## src/rtl/spi_slave_gen.sv

```systemverilog
// -----------------------------------------------------------------------------
// spi_slave_gen
//
// Parametrised SPI slave that runs entirely in the CLK domain. SCLK, MOSI and
// CS are oversampled through SYNC_STAGES-deep synchronisers. All four SPI
// modes and MSB/LSB-first order are supported. Mode and bit order are latched
// at CS assertion. Multi-word bursts run while CS stays low. Transmit data
// enters through a ready/valid holding register that feeds a shift register.
//
// Ports
//   CLK          system clock, rising edge
//   reset        synchronous, active-high reset
//   SCLK/MOSI/CS SPI pins from the master (asynchronous to CLK, CS active low)
//   mode         {CPOL, CPHA}, captured at CS assertion
//   lsb_first    1 = LSB first, captured at CS assertion
//   tx_data/tx_valid/tx_ready   transmit handshake into the holding register
//   MISO         registered serial output, 0 while deselected
//   rx_data      last complete received word; rx_valid pulses when it updates
//   tx_underrun  pulse: a word started with an empty holding register
//   frame_err    pulse: CS deasserted mid-word
//   busy         frame active
// -----------------------------------------------------------------------------
module spi_slave_gen #(
  parameter int DATA_WIDTH  = 8,
  parameter int SYNC_STAGES = 2
) (
  input  logic                  CLK,
  input  logic                  reset,
  input  logic                  SCLK,
  input  logic                  MOSI,
  input  logic                  CS,
  input  logic [1:0]            mode,
  input  logic                  lsb_first,
  input  logic [DATA_WIDTH-1:0] tx_data,
  input  logic                  tx_valid,
  output logic                  tx_ready,
  output logic                  MISO,
  output logic [DATA_WIDTH-1:0] rx_data,
  output logic                  rx_valid,
  output logic                  tx_underrun,
  output logic                  frame_err,
  output logic                  busy
);

  localparam int CNT_W = $clog2(DATA_WIDTH);
  localparam logic [CNT_W-1:0] LAST_BIT = CNT_W'(DATA_WIDTH - 1);

  typedef enum logic [1:0] {IDLE, ACTIVE, WAIT_CS} state_t;

  state_t state, state_next;

  // Synchronisers and edge-detect history
  logic [SYNC_STAGES-1:0] sclk_sync, mosi_sync, cs_sync;
  logic                   sclk_d, cs_d;
  logic                   s_sclk, s_mosi, s_cs;

  // Per-frame configuration
  logic cpol_q, cpha_q, lsb_q;

  // Receive path
  logic [CNT_W-1:0]      bit_cnt;
  logic [DATA_WIDTH-1:0] rx_shift, rx_next;

  // Transmit path
  logic [DATA_WIDTH-1:0] hold_reg, tx_shift, load_word;
  logic                  hold_full;

  // Decoded events
  logic sclk_rise, sclk_fall, lead_edge, trail_edge;
  logic in_frame, sample_edge, shift_edge, word_done;
  logic cs_fall, frame_start, frame_end;
  logic tx_load, tx_accept;

  assign s_sclk = sclk_sync[SYNC_STAGES-1];
  assign s_mosi = mosi_sync[SYNC_STAGES-1];
  assign s_cs   = cs_sync[SYNC_STAGES-1];

  // ---------------------------------------------------------------------------
  // Synchronisers
  // ---------------------------------------------------------------------------
  always_ff @(posedge CLK) begin
    if (reset) begin
      // NOTE: the CS chain resets to 0 (selected) so a frame still in progress
      // when reset releases never shows a falling edge; WAIT_CS then holds off
      // until CS is genuinely seen high.
      sclk_sync <= '0;
      mosi_sync <= '0;
      cs_sync   <= '0;
      sclk_d    <= 1'b0;
      cs_d      <= 1'b0;
    end else begin
      // NOTE: sequential state uses non-blocking assignments so every register
      // here samples the pre-edge value of the one before it.
      sclk_sync <= {sclk_sync[SYNC_STAGES-2:0], SCLK};
      mosi_sync <= {mosi_sync[SYNC_STAGES-2:0], MOSI};
      cs_sync   <= {cs_sync[SYNC_STAGES-2:0], CS};
      sclk_d    <= s_sclk;
      cs_d      <= s_cs;
    end
  end

  // ---------------------------------------------------------------------------
  // Edge decode
  // ---------------------------------------------------------------------------
  assign sclk_rise  = s_sclk & ~sclk_d;
  assign sclk_fall  = ~s_sclk & sclk_d;
  assign lead_edge  = cpol_q ? sclk_fall : sclk_rise;
  assign trail_edge = cpol_q ? sclk_rise : sclk_fall;

  assign cs_fall     = cs_d & ~s_cs;
  assign frame_start = (state == IDLE) & cs_fall;
  assign frame_end   = (state == ACTIVE) & s_cs;

  // A CS rise in the same cycle as an SCLK edge suppresses that edge.
  assign in_frame    = (state == ACTIVE) & ~s_cs;
  assign sample_edge = in_frame & (cpha_q ? trail_edge : lead_edge);
  assign shift_edge  = in_frame & (cpha_q ? lead_edge : trail_edge);
  assign word_done   = sample_edge & (bit_cnt == LAST_BIT);

  assign rx_next = lsb_q ? {s_mosi, rx_shift[DATA_WIDTH-1:1]}
                         : {rx_shift[DATA_WIDTH-2:0], s_mosi};

  assign tx_load   = frame_start | word_done;
  assign tx_accept = tx_valid & ~hold_full;
  assign load_word = hold_full ? hold_reg : '0;

  assign tx_ready = ~hold_full;
  assign busy     = (state == ACTIVE);

  // ---------------------------------------------------------------------------
  // Frame state machine
  // ---------------------------------------------------------------------------
  always_ff @(posedge CLK) begin
    if (reset) state <= WAIT_CS;
    else       state <= state_next;
  end

  always_comb begin
    // NOTE: default assigned first so every path drives state_next and no
    // latch is inferred.
    state_next = state;
    case (state)
      WAIT_CS: if (s_cs)    state_next = IDLE;
      IDLE:    if (cs_fall) state_next = ACTIVE;
      ACTIVE:  if (s_cs)    state_next = IDLE;
      default:              state_next = WAIT_CS;
    endcase
  end

  // ---------------------------------------------------------------------------
  // Datapath
  // ---------------------------------------------------------------------------
  always_ff @(posedge CLK) begin
    if (reset) begin
      cpol_q      <= 1'b0;
      cpha_q      <= 1'b0;
      lsb_q       <= 1'b0;
      bit_cnt     <= '0;
      rx_shift    <= '0;
      rx_data     <= '0;
      rx_valid    <= 1'b0;
      frame_err   <= 1'b0;
      tx_underrun <= 1'b0;
      hold_reg    <= '0;
      hold_full   <= 1'b0;
      tx_shift    <= '0;
      MISO        <= 1'b0;
    end else begin
      rx_valid    <= 1'b0;
      frame_err   <= 1'b0;
      tx_underrun <= 1'b0;

      if (frame_start) begin
        cpol_q  <= mode[1];
        cpha_q  <= mode[0];
        lsb_q   <= lsb_first;
        bit_cnt <= '0;
      end

      // Receive: shift in on each sample edge, publish on the last bit.
      if (sample_edge) begin
        rx_shift <= rx_next;
        if (word_done) begin
          bit_cnt  <= '0;
          rx_data  <= rx_next;
          rx_valid <= 1'b1;
        end else begin
          bit_cnt <= bit_cnt + CNT_W'(1);
        end
      end

      if (frame_end && (bit_cnt != '0)) frame_err <= 1'b1;

      // Holding register: a load takes the old content even when a new word
      // is accepted in the same cycle.
      if (tx_accept) begin
        hold_reg  <= tx_data;
        hold_full <= 1'b1;
      end else if (tx_load) begin
        hold_full <= 1'b0;
      end
      if (tx_load) tx_underrun <= ~hold_full;

      // Transmit shift register. With CPHA=0 the first bit of a frame is
      // presented straight from the load, so the register starts one bit on.
      if (frame_start) begin
        if (mode[0]) tx_shift <= load_word;
        else         tx_shift <= lsb_first ? (load_word >> 1) : (load_word << 1);
      end else if (word_done) begin
        tx_shift <= load_word;
      end else if (shift_edge) begin
        tx_shift <= lsb_q ? (tx_shift >> 1) : (tx_shift << 1);
      end

      if (frame_start) begin
        if (mode[0]) MISO <= 1'b0;
        else         MISO <= lsb_first ? load_word[0] : load_word[DATA_WIDTH-1];
      end else if (!in_frame) begin
        MISO <= 1'b0;
      end else if (shift_edge) begin
        MISO <= lsb_q ? tx_shift[0] : tx_shift[DATA_WIDTH-1];
      end
    end
  end

endmodule

```

## config.mk

```make
export PLATFORM = asap7
export DESIGN_NAME = spi_slave_gen
export DESIGN_NICKNAME = d
export VERILOG_FILES = /design/src/rtl/spi_slave_gen.sv
export SDC_FILE = /design/constraint.sdc
export NUM_CORES = 1
export LEC_CHECK = 0
export BUFFER_PORTS_ARGS = -buffer_cell BUFx2_ASAP7_75t_R
export CELL_PAD_IN_SITES_DETAIL_PLACEMENT = 0
export CELL_PAD_IN_SITES_GLOBAL_PLACEMENT = 1
export CORE_MARGIN = 1.2
export CORE_UTILIZATION = 50
export CORNER = TC
export DETAILED_ROUTE_END_ITERATION = 16
export PLACE_DENSITY_LB_ADDON = 0.15
export SLEW_MARGIN = 10
export SYNTH_ARGS = -nofsm -noshare
export SYNTH_HDL_FRONTEND = slang
export SYNTH_SLANG_ARGS = --single-unit
export TNS_END_PERCENT = 5
```

## constraint.sdc

```tcl
# times in ps, capacitances in fF
create_clock -name CLK -period 773 [get_ports CLK]
set_input_delay 193.25 -clock CLK [delete_from_list [all_inputs] [get_ports CLK]]
set_output_delay 193.25 -clock CLK [all_outputs]
set_load 1 [all_outputs]
```

==> results of run 1 <==
logic make-up after synthesis:
family                 count (synthesis)  synth area share [%]
AO/OA/AOI/OAI                        102                  29.4
AND/OR/NAND/NOR                       97                  22.4
buffers and inverters                 55                  8.15
flip-flops                            53                  39.3
XOR/XNOR                               2                 0.815
worst max path at each step:
stage / from / to / slack [ps] / depth (start not counted)
after floorplan: mode[0] / tx_shift[3]$_SDFFE_PP0P_ / 394 / 7
after global placement: reset / hold_reg[4]$_SDFFE_PP0P_ / 329 / 3
after detailed placement: reset / hold_reg[5]$_SDFFE_PP0P_ / 327 / 3
after CTS: hold_full$_SDFFE_PP0P_ / tx_ready / 377 / 1
after global routing: state[0]$_SDFFE_PP0P_ / busy / 369 / 3
final: hold_full$_SDFFE_PP0P_ / tx_ready / 379 / 1
cells in the final DEF (no fill, tap or decap), types with 2 or more instances in the layout:
master / count
OA21x2: 5
AND2x2: 28
OA211x2: 20
OR2x2: 4
OR4x1: 3
OAI21x1: 4
NOR2x1: 10
AO221x1: 6
INVx1: 34
OA22x2: 5
BUFx2: 37
AOI21x1: 18
AOI211x1: 8
AND3x1: 5
AO21x1: 36
OR3x1: 12
NOR3x1: 2
DFFHQNx1: 53
NAND2x1: 29
cells in the mapped netlist:
cell | n | area, µm²
OR4x1 | 3 | 0.306
BUFx4f | 1 | 0.117
OR5x1 | 1 | 0.117
AND4x1 | 1 | 0.102
NAND2x1 | 29 | 2.54
AO221x1 | 6 | 0.875
AOI211x1 | 8 | 1.40
DFFHQNx1 | 53 | 15.5
OA22x2 | 5 | 0.729
OR2x2 | 4 | 0.350
OA211x2 | 20 | 2.33
NAND3x1 | 1 | 0.160
AOI21x1 | 18 | 2.10
XNOR2x2 | 1 | 0.160
NOR2x1 | 10 | 0.875
INVx1 | 34 | 1.49
BUFx2 | 18 | 1.31
BUFx6f | 2 | 0.292
AND2x2 | 28 | 2.45
AO21x1 | 36 | 3.15
OR3x1 | 12 | 1.05
OA21x2 | 5 | 0.510
OAI21x1 | 4 | 0.467
NOR3x1 | 2 | 0.321
XOR2x2 | 1 | 0.160
AND3x2 | 1 | 0.102
AND3x1 | 5 | 0.437
through the flow:
step	total power [W]	instance area, µm²	worst slack (ps)	hold slack (ps)
6_report	0.000146	42.6	379	48.4
5_1_grt	0.000150	42.6	369	50.8
4_1_cts	0.000146	42.6	377	48.6
3_5_place_dp	0.000103	41.7	327	49.2
3_3_place_gp	0.000103	41.7	329	49.4
2_1_floorplan	0.000101	39.4	394	48.9
metal layers:
layer	wire (µm)	up-vias	global-route usage, %
M1	-	1082	-
M3	320	88	13.6
M7	0	-	0
M4	41	16	1.96
M2	276	1376	14.9
M5	15	0	1.76
M6	0	0	0
report_power, final:
group / internal [W] / leakage, nW / switching [W]
Combinational: 0.00000660 / 25.6 / 0.00000695
Sequential: 0.0000825 / 11.7 / 0.00000283
Clock: 0.0000219 / 1.19 / 0.0000252
area by class of cell:
cell class,count,area (µm²)
timing repair buffer,30,2.19
tap,64,1.87
clock buffer,8,0.948
inverter,34,1.49
sequential,53,15.5
fill,432,33.4
multi-input combinational,201,20.7
==> flow_summary.toml, run 1 <==
[synth]
synth_seq_cells = 53
synth_cell_type_count = 27
synth_warnings = 1
synth_nets = 326
synth_cells = 309
netlist_area_um2 = 39.4
ys_seq_area_share_pct = 39.3
synth.avg_cell_area_um2 = 0.127

[pwr]
p_per_area_nw_per_um2 = 3430
vdd_ir_drop_max_mv = 0.873
power_leakage_nw = 38.5

[drt]
dr.pass1.iters = 4
ant_nets = 0
wirelength_um = 653
vias = 2562
wl_per_cell_um = 1.67
first_iter_violations = 71
drc_errors = 0
via_per_inst = 6.57

[floorplan]
pin_count = 31
die_area_um2 = 127
initial_core_util_pct = 51.7
die_y_um = 11.3
rows = 32
die_w_um = 11.3
coreArea_um2 = 76.0

[sta]
slew-limit-headroom_pct = 47.8
fin_tns_setup_ps = 0
worst_slew_pin_slew_ps = 167
fmax_mhz = 2540
rsz0062_at_grt = "no"
slew_violations = 0
finalCriticalPeriod_ps = 394
fin_crit_sh_pct = 51.0
timing.final.hold_violations = 0
setup_viol = 0
finClkSkew_ps = 7.37

[critical_path]
rr_worst_depth = 6
crit_type = "reg -> out"
critPathLaunchType = "flip-flop"
r2r_end = "tx_shift[2]$_SDFFE_PP0P_"
cp_cell_sequence = "BUFx2"
cp_data_required_time_ps = 580
crit_fanout = 12
crit_buf_inv = 1
r2r_setup_slack_ps = 399
crit_arrival_ps = 201
crit_path_end_kind = "primary output"
crit_family = "flip-flops"
r2r-start = "bit_cnt[0]$_SDFFE_PP0P_"
slowest_delay_ps = 105
cp_slowest_cell = "DFFHQNx1"

[global_routing]
grt_first_pass_wirelength_mm = 1.10
grt_usage_pct = 6.64
grt_max_degree = 34
grt_pass1_vias = 2439
overflow = 0

[min_path]
hold_end = "cs_sync[1]$_SDFF_PP0_"
min_path_cells = 1
min_path_type = "reg -> reg"
hp-start = "cs_sync[0]$_SDFF_PP0_"

[clock_tree]
clock-sinks = 53
h-tree-depth = 2
clkLatencyLatePin_ps = 59
clk_transition_reported_paths_ps = 48
holdBufCountCts = 0
cts_buffers = 5
cts_setup_buffers = 0
clock-root-buffer = "BUFx2"
cts_tree = "built"
cts.path.max_buffers = 2
cts_resized = 0

[final_layout]
area_growth_pct = 8.34
nets = 342
drive_gt1_share_pct = 31.6
n_antenna_cell = 0
postLayoutCoreUtil_pct = 56.1
fin_cells = 390

[placed_design]
dp.cells = 382
place_congestion = 0.519
port_buffers = 30
dpl.hpwl_um = 465

[job]
drv_cap = 0

[outcome]
outcome = "finished, final reports clean"
Power figures use the tool's default switching activity.
==> run 2: changes to the inputs <==
Settings changed: ABC_AREA from default to 1, CORE_UTILIZATION 50 to 48.
Clock period 773 ps to 394 ps, I/O delays scaled along.
==> run 2 against run 1 <==
Effect of this change:
- global-route usage shrank 0.20 points
- sequential share of layout area shrank 3.5 points
- critical path depth grew 7
- routed wire length grew 12%
- critical path type is now reg -> reg
- critical endpoint is now tx_shift[5]$_SDFFE_PP0P_
==> flow_summary.toml, run 2 <==
[outcome]
outcome = "finished, final reports clean"

[clock_tree]
h-tree-depth = 2
clk_transition_reported_paths_ps = 50
holdBufCountCts = 0
clock-sinks = 53
clkLatencyLatePin_ps = 60
cts_setup_buffers = 0
clock-root-buffer = "BUFx2"
cts_tree = "built"
cts_resized = 0
cts.path.max_buffers = 2
cts_buffers = 5

[floorplan]
pin_count = 31
die_area_um2 = 143
die_w_um = 12.0
initial_core_util_pct = 50.4
coreArea_um2 = 87.2
die_y_um = 12.0
rows = 34

[critical_path]
crit_path_end_kind = "flip-flop"
crit_family = "compound AO/OA/AOI/OAI gates"
cp_slowest_cell = "DFFHQNx1"
crit_fanout = 10
cp_data_required_time_ps = 441
crit_buf_inv = 1
cp_cell_sequence = "INVx6, AOI21x1, OAI21x1, NAND3x2, OAI21x1, OAI21x1, NOR2x1, NOR2x2"
critPathLaunchType = "flip-flop"
crit_type = "reg -> reg"
crit_arrival_ps = 372
crit_top_cell = "OAI21x1"
slowest_delay_ps = 97

[sta]
fmax_mhz = 3080
slew-limit-headroom_pct = 51.2
fin_crit_sh_pct = 82.4
finalCriticalPeriod_ps = 325
whs_ps = 49.1
finClkSkew_ps = 6.20
worst_slew_pin_slew_ps = 156
timing.final.hold_violations = 0
fin_tns_setup_ps = 0
rsz0062_at_grt = "no"
slew_violations = 0
setup_viol = 0

[final_layout]
postLayoutCoreUtil_pct = 54.1
drive_gt1_share_pct = 26.0
nets = 378
n_antenna_cell = 0
layout_commonest_cell = "DFFHQNx1"
area_growth_pct = 7.26
layout_common_cells = "53 x DFFHQNx1, 36 x BUFx2, 34 x AO21x1, 34 x NOR2x1, 32 x OAI21x1"

[pwr]
vdd_ir_drop_max_mv = 2.77
power_w = 0.000265
p_per_area_nw_per_um2 = 5620
power_leakage_nw = 43.6

[drt]
wl_m4_um = 26
dr.pass1.iters = 2
vias = 2808
wl_m3_um = 351
via_per_inst = 6.53
wirelength_um = 731
wl_per_cell_um = 1.70
wl_m2_um = 333
drc_errors = 0
ant_nets = 0
highest_layer = "M5"
first_iter_violations = 77

[synth]
ys.flop_type = "DFFHQNx1"
ys_seq_area_share_pct = 35.1
yosys-top-cells-count = "53 x DFFHQNx1, 34 x AO21x1, 34 x NOR2x1"
netlist_area_um2 = 44.0
yosysTopAreaCellShare_pct = 35.1
yosysTopAreaCell = "DFFHQNx1"
post-synth-top-count-cell = "DFFHQNx1"
synth_cell_type_count = 28
synth.avg_cell_area_um2 = 0.130
ys_async_sr_fraction_pct = 0
synth_cells = 339
synth_nets = 356
synthTopCellsByArea = "DFFHQNx1 35%, OAI21x1 8.5%, AOI21x1 6.9%"
synth_seq_cells = 53
synth_warnings = 1

[global_routing]
grt_max_degree = 29
grt_pass1_vias = 2664
grt_first_pass_wirelength_mm = 1.25
overflow = 0
grt_usage_pct = 6.45

[placed_design]
port_buffers = 30
dpl.hpwl_um = 545
place_congestion = 0.514

[job]
drv_cap = 0

[min_path]
min_path_type = "reg -> reg"
-- run 2: changes by cell type after synthesis, moves of 7 or more --
cell,previous run,this run
NAND3x1,1,10
OAI21x1,4,32
AOI211x1,8,0
AOI22x1,0,14
OR3x1,12,5
NAND2x1,29,21
AND2x2,28,14
OA211x2,20,8
NOR2x1,10,34
AOI21x1,18,26
NOR2x2,0,8
-- run 2: power by group --
group / leakage [nW] / switching [W] / total (W) / internal, W
clock network: 0.614 / 0.0000533 / 0.0000717 / 0.0000184
logic: 31.3 / 0.0000155 / 0.0000269 / 0.0000113
registers: 11.7 / 0.00000481 / 0.000167 / 0.000162
-- run 2: layout make-up --
class | count | area, µm²
timing repair buffer | 36 | 2.77
sequential | 53 | 15.5
clock inverter | 2 | 0.175
clock buffer | 6 | 0.437
fill | 499 | 40.1
multi-input combinational | 228 | 24.5
inverter | 37 | 1.82
tap | 68 | 1.98
-- run 2: logic make-up (layout without fill, tap and decap cells) --
| logic type | after synthesis | after routing | synth area share, % |
|---|---|---|---|
| AOI/OAI and AO/OA | 127 | 127 | 32.1 |
| buffers and inverters | 58 | 81 | 9.08 |
| DFF | 53 | 53 | 35.1 |
| and+or+nand+nor | 101 | 101 | 23.7 |
-- run 2: routing by layer --
metal / global-route usage (%) / vias to the layer above
M6: 0 / 0
M2: 16.0 / 1536
M1: - / 1178
M7: 0 / -
M4: 1.66 / 23
M5: 1.62 / 0
M3: 12.1 / 71
-- run 2: final timing paths --
kind	startpoint	depth (start not counted)	slack (ps)	end
min reg2reg	cs_sync[0]$_SDFF_PP0_	1	49	cs_sync[1]$_SDFF_PP0_
max	cpol_q$_SDFFE_PP0P_	8	69	tx_shift[5]$_SDFFE_PP0P_
max reg2reg	cpol_q$_SDFFE_PP0P_	8	69	tx_shift[5]$_SDFFE_PP0P_
min	cs_sync[0]$_SDFF_PP0_	1	49	cs_sync[1]$_SDFF_PP0_
-- run 2: through the flow --
stage          setup slack [ps]  instances  area [µm²]
6_report                   69.4        430        47.2
3_3_place_gp               78.9        422        46.6
4_1_cts                    70.7        430        47.2
3_5_place_dp               76.3        422        46.6
2_1_floorplan               136        339        44.0
5_1_grt                    57.3        430        47.2
==> run 3: changes to the inputs <==
Settings changed: ABC_AREA 1 to 0, CORE_UTILIZATION 48 to 47.
Clock period 394 ps to 310 ps, I/O delays scaled along.
==> run 3 against run 2 <==
Effect of this change:
- combinational power rose by 33%
- critical path depth fell by 1
- core utilization rose by 0.56 points
- critical endpoint is now tx_shift[0]$_SDFFE_PP0P_
- total power rose by 38%
==> flow_summary.toml, run 3 (synthesis results as in run 1) <==
[global_routing]
grt.busiest_layer = "M2"
grt_pass1_vias = 2572
grt_max_degree = 22
grt_usage_pct = 6.38
grtUsagem3_pct = 12.6
grt_first_pass_wirelength_mm = 1.14
grt_util_m2_pct = 14.6
overflow = 0
use_m4_pct = 2.07

[min_path]
min_path_type = "in -> reg"
hp-start = "CS"
min_path_cells = 2
hold_end = "cs_sync[0]$_SDFF_PP0_"

[sta]
slew_violations = 0
fin_crit_sh_pct = 93.6
slew-limit-headroom_pct = 60.5
whs_ps = 27.9
finalCriticalPeriod_ps = 290
finClkSkew_ps = 6.77
setup_viol = 0
fmax_mhz = 3450
fin_tns_setup_ps = 0
timing.final.hold_violations = 0
rsz0062_at_grt = "no"
worst_slew_pin_slew_ps = 127

[final_layout]
layout_common_cells = "53 x DFFHQNx1, 37 x BUFx2, 36 x AO21x1"
drive_gt1_share_pct = 34.8
nets = 358
design_area_um2 = 44.1
n_antenna_cell = 0
fin_cells = 408
layout_commonest_cell = "DFFHQNx1"
area_growth_pct = 12.2

[floorplan]
coreArea_um2 = 80.8
initial_core_util_pct = 48.7
die_y_um = 11.6
die_area_um2 = 133
pin_count = 31
rows = 33
die_w_um = 11.6

[critical_path]
crit_fanout = 11
crit_path_end_kind = "flip-flop"
crit_arrival_ps = 335
rr_worst_depth = 7
r2r-start = "bit_cnt[2]$_SDFFE_PP0P_"
crit_type = "reg -> reg"
r2r_setup_slack_ps = 20
cp_data_required_time_ps = 355
critPathLaunchType = "flip-flop"
r2r_end = "tx_shift[0]$_SDFFE_PP0P_"

[clock_tree]
clock-sinks = 53
clk_transition_reported_paths_ps = 47
h-tree-depth = 2
cts.path.max_buffers = 2
cts_setup_buffers = 0
cts_buffers = 5
clkLatencyLatePin_ps = 59
clock-root-buffer = "BUFx2"
cts_resized = 0
holdBufCountCts = 0
cts_tree = "built"

[pwr]
p_clk_share_pct = 32.2
switching_power_w = 0.0000876
power_w = 0.000365
vdd_ir_drop_max_mv = 2.35
p_per_area_nw_per_um2 = 8280
power_leakage_nw = 41.6
comb_power_share_pct = 9.8
swShare_pct = 24.0
p_seq_share_pct = 58.0
intPower_w = 0.000278

[drt]
first_iter_violations = 33
drc_errors = 0
dr.pass1.iters = 4
wl_per_cell_um = 1.65
vias = 2656
via_per_inst = 6.51
ant_nets = 0
wirelength_um = 673

[job]
drv_cap = 0

[placed_design]
place_congestion = 0.529
dp.cells = 400
dpl.hpwl_um = 494
dpl_cell_area_um2 = 43.2
port_buffers = 30

[outcome]
outcome = "finished, final reports clean"
[run 3: changes by cell type in the layout (fill, tap and decap cells not counted), moves of 9 or more]
cell	change
AOI22x1	-14
OAI21x1	-28
OA211x2	+12
BUFx3	+10
NAND3x1	-9
AND2x2	+14
NOR2x1	-24
[run 3: layout make-up]
class,instances,area [µm²]
Sequential cell,53,15.5
Tap cell,66,1.92
Timing Repair Buffer,46,3.65
Multi-Input combinational cell,201,20.7
Inverter,34,1.49
Clock buffer,8,0.948
Fill cell,469,36.7
[run 3: stage by stage]
stage / util (%) / setup WS (ps)
finish: 54.6 / 20.0
global placement: 53.4 / 31.0
detailed placement: 53.4 / 25.9
CTS: 54.6 / 20.5
global route: 54.6 / 12.3
floorplan: - / 10.3
[run 3: power groups by stage]
| stage | sequential, W | combinational (W) | clock [W] |
|---|---|---|---|
| 2_1_floorplan | 0.000219 | 0.0000320 | 0 |
| 5_1_grt | 0.000213 | 0.0000381 | 0.000125 |
| 4_1_cts | 0.000212 | 0.0000361 | 0.000120 |
| 6_report | 0.000212 | 0.0000358 | 0.000118 |
| 3_5_place_dp | 0.000221 | 0.0000360 | 0 |
| 3_3_place_gp | 0.000221 | 0.0000358 | 0 |
[run 3: worst max-delay path, stage by stage, from the launching register on]
cell      delay (ps)
DFFHQNx1          72
OR3x1             38
OR4x1             38
AO21x1            33
BUFx6f            29
NOR3x1            16
OA21x2            25
OA211x2           25
[run 3: worst max path at each step]
stage / startpoint / to / cells after the start
finish: bit_cnt[2]$_SDFFE_PP0P_ / tx_shift[0]$_SDFFE_PP0P_ / 7
global route: bit_cnt[2]$_SDFFE_PP0P_ / tx_shift[0]$_SDFFE_PP0P_ / 7
CTS: bit_cnt[2]$_SDFFE_PP0P_ / tx_shift[0]$_SDFFE_PP0P_ / 7
detailed placement: bit_cnt[2]$_SDFFE_PP0P_ / tx_shift[0]$_SDFFE_PP0P_ / 7
global placement: bit_cnt[2]$_SDFFE_PP0P_ / tx_shift[0]$_SDFFE_PP0P_ / 7
floorplan: bit_cnt[0]$_SDFFE_PP0P_ / tx_shift[3]$_SDFFE_PP0P_ / 8
[run 3: metal layers]
layer	wire, µm	vias up	share of wire [%]
M4	50	15	7.4
M7	0	-	0
M1	-	1114	-
M6	0	0	0
M5	15	0	2.2
M3	318	106	47
M2	289	1421	43
